--- src/rtl/bcd_countdown_timer.sv ---
// rtl/bcd_countdown_timer.sv - BCD countdown core with start/pause, alarm window; optional BCD_TIMER_AUTORELOAD_EN
module bcd_countdown_timer #(
    parameter int                   DECADES     = 4,
    parameter int                   MMSS_MODE   = 1,
    parameter logic [4*DECADES-1:0] PRESET      = 16'h0100,
    parameter int                   ALARM_TICKS = 8
) (
    input  logic                   clk,
    input  logic                   clr,
    input  logic                   tick,
    input  logic                   start,
    input  logic                   stop,
    input  logic                   load,
    input  logic [4*DECADES-1:0]   load_val,
    output logic [4*DECADES-1:0]   q,
    output logic                   running,
    output logic                   done,
    output logic                   alarm
);

    localparam int          W          = 4 * DECADES;
    localparam logic [W-1:0] ONE       = W'(1);
    localparam logic [7:0]  ALARM_INIT = 8'(ALARM_TICKS);

    typedef enum logic [1:0] {
        S_IDLE  = 2'd0,
        S_RUN   = 2'd1,
        S_PAUSE = 2'd2,
        S_DONE  = 2'd3
    } state_t;

    state_t       state, state_next;
    logic [W-1:0] q_next;
    logic [7:0]   alarm_cnt, alarm_cnt_next;
    logic         running_next, done_next, hit_zero;
    logic [W-1:0] q_dec, load_clean;
`ifdef BCD_TIMER_AUTORELOAD_EN
    logic [W-1:0] reload_val, reload_next;
`endif

    // One BCD step down; digit 1 wraps to 5 in MM:SS mode so seconds stay below 60
    function automatic logic [W-1:0] bcd_dec(input logic [W-1:0] v);
        logic [W-1:0] r;
        logic         borrow;
        logic [3:0]   d;
        r      = v;
        borrow = 1'b1;
        for (int i = 0; i < DECADES; i++) begin
            d = v[4*i +: 4];
            if (borrow) begin
                if (d == 4'd0) begin
                    d = (MMSS_MODE != 0 && i == 1) ? 4'd5 : 4'd9;
                end else begin
                    d      = d - 4'd1;
                    borrow = 1'b0;
                end
            end
            r[4*i +: 4] = d;
        end
        return r;
    endfunction

    // Clamp each digit into its legal range so loaded values are valid BCD
    function automatic logic [W-1:0] bcd_sanitise(input logic [W-1:0] v);
        logic [W-1:0] r;
        logic [3:0]   d;
        r = v;
        for (int i = 0; i < DECADES; i++) begin
            d = v[4*i +: 4];
            if (d > 4'd9) d = 4'd9;
            if (MMSS_MODE != 0 && i == 1 && d > 4'd5) d = 4'd5;
            r[4*i +: 4] = d;
        end
        return r;
    endfunction

    // Registered state, count, alarm counter and decoded status outputs
    always_ff @(posedge clk) begin
        if (!clr) begin
            state     <= S_IDLE;
            q         <= PRESET;
            alarm_cnt <= 8'd0;
            running   <= 1'b0;
            done      <= 1'b0;
`ifdef BCD_TIMER_AUTORELOAD_EN
            reload_val <= PRESET;
`endif
        end else begin
            state     <= state_next;
            q         <= q_next;
            alarm_cnt <= alarm_cnt_next;
            running   <= running_next;
            done      <= done_next;
`ifdef BCD_TIMER_AUTORELOAD_EN
            reload_val <= reload_next;
`endif
        end
    end

    // Next state: LOAD beats STOP beats START; a TICK in RUN always takes its step
    always_comb begin
        state_next     = state;
        q_next         = q;
        alarm_cnt_next = alarm_cnt;
        hit_zero       = 1'b0;
        q_dec          = bcd_dec(q);
        load_clean     = bcd_sanitise(load_val);
`ifdef BCD_TIMER_AUTORELOAD_EN
        reload_next    = reload_val;
`endif
        if (load) begin
            state_next     = S_IDLE;
            q_next         = load_clean;
            alarm_cnt_next = 8'd0;
`ifdef BCD_TIMER_AUTORELOAD_EN
            reload_next    = load_clean;
`endif
        end else if (stop) begin
            state_next     = S_IDLE;
            q_next         = PRESET;
            alarm_cnt_next = 8'd0;
`ifdef BCD_TIMER_AUTORELOAD_EN
            reload_next    = PRESET;
`endif
        end else begin
            if (start) begin
                case (state)
                    S_IDLE:  if (q != '0) state_next = S_RUN;
                    S_RUN:   state_next = S_PAUSE;
                    S_PAUSE: state_next = S_RUN;
                    S_DONE: begin
                        state_next     = S_IDLE;
                        alarm_cnt_next = 8'd0;
                    end
                    default: state_next = S_IDLE;
                endcase
            end
            if (state == S_RUN && tick) begin
                if (q == ONE) begin
                    // Reaching zero wins over a simultaneous pause
                    hit_zero       = 1'b1;
                    alarm_cnt_next = ALARM_INIT;
`ifdef BCD_TIMER_AUTORELOAD_EN
                    q_next         = reload_val;
`else
                    q_next         = '0;
                    state_next     = S_DONE;
`endif
                end else begin
                    q_next = q_dec;
                end
            end
`ifdef BCD_TIMER_AUTORELOAD_EN
            if (tick && !hit_zero && alarm_cnt != 8'd0)
                alarm_cnt_next = alarm_cnt - 8'd1;
`else
            if (state == S_DONE && tick && !start && alarm_cnt != 8'd0)
                alarm_cnt_next = alarm_cnt - 8'd1;
`endif
        end
        running_next = (state_next == S_RUN);
`ifdef BCD_TIMER_AUTORELOAD_EN
        done_next    = hit_zero;
`else
        done_next    = (state_next == S_DONE);
`endif
    end

    assign alarm = (alarm_cnt != 8'd0);

endmodule

--- config.mk ---
export PLATFORM = asap7
export DESIGN_NAME = bcd_countdown_timer
export DESIGN_NICKNAME = d
export VERILOG_FILES = /design/src/rtl/bcd_countdown_timer.sv
export SDC_FILE = /design/constraint.sdc
export NUM_CORES = 1
export LEC_CHECK = 0
export ABC_AREA = 1
export BUFFER_PORTS_ARGS = -buffer_cell BUFx2_ASAP7_75t_R
export CORE_MARGIN = 2
export CORE_UTILIZATION = 50
export CORNER = TC
export CTS_BUF_LIST = BUFx8_ASAP7_75t_R
export DETAILED_ROUTE_END_ITERATION = 7
export PLACE_DENSITY = 0.74
export SLEW_MARGIN = 40
export SYNTH_ARGS = -nofsm -noshare
export SYNTH_HDL_FRONTEND = slang
export SYNTH_SLANG_ARGS = --single-unit
export TNS_END_PERCENT = 50
--- constraint.sdc ---
# times in ps, capacitances in fF
create_clock -name clk -period 870 [get_ports clk]
set_clock_uncertainty 10 [all_clocks]
set_input_delay 87 -clock clk [delete_from_list [all_inputs] [get_ports clk]]
set_output_delay 87 -clock clk [all_outputs]
set_load 1 [all_outputs]
# [Word level (Yosys, flattened, before mapping)]
# Index checks and enable logic that the tools add are counted.
[classes] mux=33 bitwise_logic=1 n_lt_le_gt_ge=5 n_addsub=5 n_reduce_logical=20 eq_ne=6
[op_table] cell="$mux W16" n=4
[op_table] cell="$mux W4" n=12
[op_table] cell="$mux W8" n=5
[op_table] cell="$eq A16 B1 Y1 const B" n=1
[op_table] cell="$gt A4 B4 Y1 const B" n=4
[op_table] cell="$logic_not A4 Y1" n=4
[op_table] cell="$reduce_bool A16 Y1" n=1
[op_table] cell="$sub A4 B1 Y4 const B" n=4
[op_table] cell="$mux W2" n=6
[op_table] cell="$reduce_bool A4 Y1" n=3
[op_table] cell="$pmux W2 S4" n=1
[op_table] cell="$reduce_bool A8 Y1" n=1
[op_table] cell="$sub A8 B1 Y8 const B" n=1
[op_table] cell="$eq A2 B2 Y1 const B" n=3
[op_table] cell="$reduce_and A2 Y1" n=3
[op_table] cell="$mux W1" n=5
[op_table] cell="$eq A2 B1 Y1 const B" n=2
[op_table] cell="$gt A4 B3 Y1 const B" n=1
[op_table] cell="$logic_and A1 B1 Y1" n=4
[op_table] cell="$reduce_bool A3 Y1" n=1
[op_table] cell="$reduce_or A3 Y1" n=1
[op_table] cell="$logic_not A2 Y1" n=1
[op_table] cell="$logic_not A1 Y1" n=1
[op_table] cell="$not A1 Y1" n=1
[word_totals] regBits=28 word_cells=78 in_bits=22 out_inout_bits=19

# [Depth between registers and ports, before layout]
[logic_depth] word_depth=9 mapped_depth=9 ltp_nobuf=9

# [Worst setup path after synthesis]
# No wires, ideal clock.
[synth_timing] path_type="input -> register" from="input load" to="register q[11]" setup_ps=20.4 path_slack_ps=582.8 path_buffers=0 required_ps=839.6 cell_stages=7 arrival_time_ps=256.8 path_cell_list="NOR2x2 INVx2 NOR2x2 INVx2 OAI21x1 AO21x1 NOR2x1"
[synth_via] elab_chain_cells=2 word_cells_on_any_way=4 classes_between="mux: 1; reduce/logical: 3"
[synth_rtl] element="from (decl)" line_no="13" source="input logic load,"
[synth_rtl] element="$reduce_bool A4 Y1 (no line) or $reduce_bool A3 Y1 (tied branches)"
[synth_rtl] element="$reduce_and A2 Y1 (no line)"
[synth_rtl] element="to (signal assigned)" line_no="90" source="q <= q_next;"
[synth_rtl] element="to (decl)" line_no="15" source="output logic [4*DECADES-1:0] q,"
# Several ways; a longest one is shown, not always the timed one.
# A chain may end at the register's enable or synchronous reset.

# [Worst setup path in the final report]
[layout_timing] from="register alarm_cnt[0]" to="output alarm"
[layout_via] elab_chain_cells=1
[layout_rtl] element="from (decl)" line_no="34" source="logic [7:0] alarm_cnt, alarm_cnt_next;"
[layout_rtl] element="from (signal assigned)" line_no="91" source="alarm_cnt <= alarm_cnt_next;"
[layout_rtl] element="$reduce_bool A8 Y1" line_no="169" source="assign alarm = (alarm_cnt != 8'd0);"
[layout_rtl] element="to (decl)" line_no="18" source="output logic alarm"
# No other way between the ends.

==> out/qor.csv <==
metric,value,unit
"Seq/Total Area, Yosys",26.7,%
placed inst area,34.7,sq um
first drt pass iteration count,3,
Core Footprint,58.4,sq um
post-layout min period,372,ps
"Slew Viols, Final",0,
Finished Layout Cells,358,
Worst-Skew Late Latency,47,ps
Synth top area share,26.7,%
share of layout cells above drive strength 1,32.1,%
Hold Fails Final Rpt,0,
H-tree Lvls,1,
vias,2212,
post-cts repair resize count,0,
vias in the first global route,2138,
Relative slew margins,60.3,%
final-report setup violation count,0,
worst hold path class,reg -> reg,
Mean Syn Cell Area,0.116,sq um
fmax,2690,MHz
CP top delay family,simple AND/OR/NAND/NOR gates,
Yosys warnings,1,
crit path max fanout,5,
clk root buf,BUFx8,
drt drc,0,
most frequent CP cell,NAND2x1,
Final ANT Viol Nets,0,
DIE AREA,140,sq um
top post-synthesis cells by area,"DFFHQNx1, NAND2x1, OAI21x1, NOR2x1, INVx1",
Synth Cell Area,30.6,sq um
post-synthesis register bit count,28,
RSZ-0062 raised after global routing,false,
fillers,335,
hold_buf cts,0,
cell count after synthesis,263,
CTS Buf Count,3,
Pleak,29.7,nW
CP Capture Type,primary output,
WL final,604,um
main combinational cell family by area after synthesis,simple AND/OR/NAND/NOR gates,
final setup TNS,0,ps
crit path cell chain,NAND3x1 -> NOR3x1 -> NAND2x1 -> NOR2x1 -> NAND2x1 -> BUFx2,
post-synthesis compound-gate area fraction,27.8,%
Clock Sinks,28,
Simple-Gate Fraction of Synth Area,31.9,%
Max Cap Viol,0,
Power Dens Cells,2840,nW/um^2
Initial DRC Count,55,
dpl hpwl,509,um
die outline height,11.8,um
maximum vdd drop,1400,uV
startpoint types,flip-flop,
CTS tree,done,
Clock transition at path regs,20,ps
Synth area leader,DFFHQNx1,
CP bufs+invs,1,
Die W,11.8,um
cell area after layout,35.4,sq um
crit-path max cell delay,74,ps
IO Port Bufs,40,
GRT Overall Usage,5.33,%
net count after synthesis,285,
gp weighted congestion,0.573,
Row Count,28,
WP data arrival,275,ps
adder-cell area share of the yosys netlist,0,%
Starting Density,52.4,%
fin nets,325,
average routed wire per standard cell,1.69,um
Worst Tran Pin Value,127,ps
Placed Cells,354,
post-synthesis xor/xnor area fraction,5.25,%
DR vias/cell,6.18,
run status,finished clean,
Worst Path Required,773,ps
Post-CTS Repair Setup Buffers,0,
Setup CP Type,reg -> out,
antenna cells,0,
final period utilization,42.7,%
first-pass GRT wire length,986,um
CP max stage cell,DFFHQNx1,
Overflow after GRT,0,
Longest Clk Path Bufs,2,
pin count of the biggest net entering global routing,16,
"Distinct cells, synth",30,
I/O pins,41,
synthesis-to-layout area growth,15.9,%
cell usage in the layout (no fill, tap or decap), drive strengths merged:
master,Yosys,routed
DFFHQN,28,28
OAI22,3,3
OAI21,21,21
XNOR2,3,3
AND2,15,15
OA21,14,14
AO22,1,1
AO221,1,1
AND4,2,2
NAND2,33,33
OA211,1,1
AO21,11,11
INV,48,48
AO32,2,2
NOR3,1,1
AOI211,4,4
NOR2,30,30
OR3,5,5
AOI22,1,1
XOR2,7,7
AOI21,15,15
AND3,6,6
NAND3,6,6
BUF,5,44
cell usage after synthesis:
library cell	count
OAI21x1	21
AND3x1	5
AO32x1	2
OA21x2	14
AO221x1	1
AND3x4	1
AO22x1	1
NAND2x1	28
INVx4	1
OAI22x1	3
AOI21x1	15
XOR2x2	7
NOR2x1	26
BUFx2	4
DFFHQNx1	28
BUFx3	1
AOI211x1	4
NOR3x1	1
NOR2x2	4
NAND3x1	6
OA211x2	1
AND4x1	2
AND2x2	15
XNOR2x2	3
NAND2x2	5
AOI22x1	1
INVx1	45
AO21x1	11
INVx2	2
OR3x1	5
routing by layer:
layer / vias to the layer above / track usage [%] / routed length, um / share of wire [%]
M1: 925 / - / - / -
M2: 1157 / 12.1 / 244 / 40
M6: 0 / 0 / 0 / 0
M5: 0 / 1.69 / 28 / 4.6
M3: 104 / 10.3 / 274 / 45
M4: 26 / 1.88 / 56 / 9.3
M7: - / 0 / 0 / 0
path summary, 6_finish.rpt:
| kind | from | end | slack [ps] | depth (start not counted) |
|---|---|---|---|---|
| worst max-delay path | alarm_cnt[0]$_SDFF_PP0_ | alarm | 498 | 6 |
| worst min-delay path | q[10]$_SDFFE_PN0P_ | q[10]$_SDFFE_PN0P_ | 56 | 1 |
| worst max register to register | q[0]$_SDFFE_PN0P_ | q[11]$_SDFFE_PN0P_ | 560 | 8 |
| worst min register to register | q[10]$_SDFFE_PN0P_ | q[10]$_SDFFE_PN0P_ | 56 | 1 |
worst register-to-register path: cells and delay by family, from the launching register on:
kind | cells | stage delay, ps
flops | 1 | 81
simple gates | 5 | 95
buf+inv | 1 | 19
compound gates | 2 | 93
report_power, final:
part,internal [W],switching (W),leakage [nW]
Sequential,0.0000406,0.00000305,6.22
Combinational,0.0000131,0.0000166,22.6
Clock,0.0000157,0.0000118,0.955
cell families after synthesis:
group / after synthesis
simple gates: 98
compound gates: 74
flops: 28
buf+inv: 53
xor+xnor: 10
flip-flops by register name (all words and copies together), names as in the netlist:
register	count
alarm_cnt	8
done	1
q	16
running	1
state	2
area by class of cell:
class	instances	area, sq um	area share (%)
clock buffer	4	0.700	1.97
timing repair buffer	40	2.92	8.23
inverter	48	2.17	6.13
multi-input combinational	182	19.9	56.0
tap	56	1.63	4.61
sequential	28	8.16	23.0
through the flow:
step	setup slack [ps]	hold WS [ps]	total power, W	util (%)
3_5_place_dp	510	55.8	0.0000749	59.5
2_1_floorplan	583	52.0	0.0000682	-
3_3_place_gp	518	55.0	0.0000748	59.5
4_1_cts	497	56.7	0.000102	60.7
6_report	498	56.0	0.000101	60.7
5_1_grt	483	56.6	0.000104	60.7
Power figures use the tool's default switching activity.
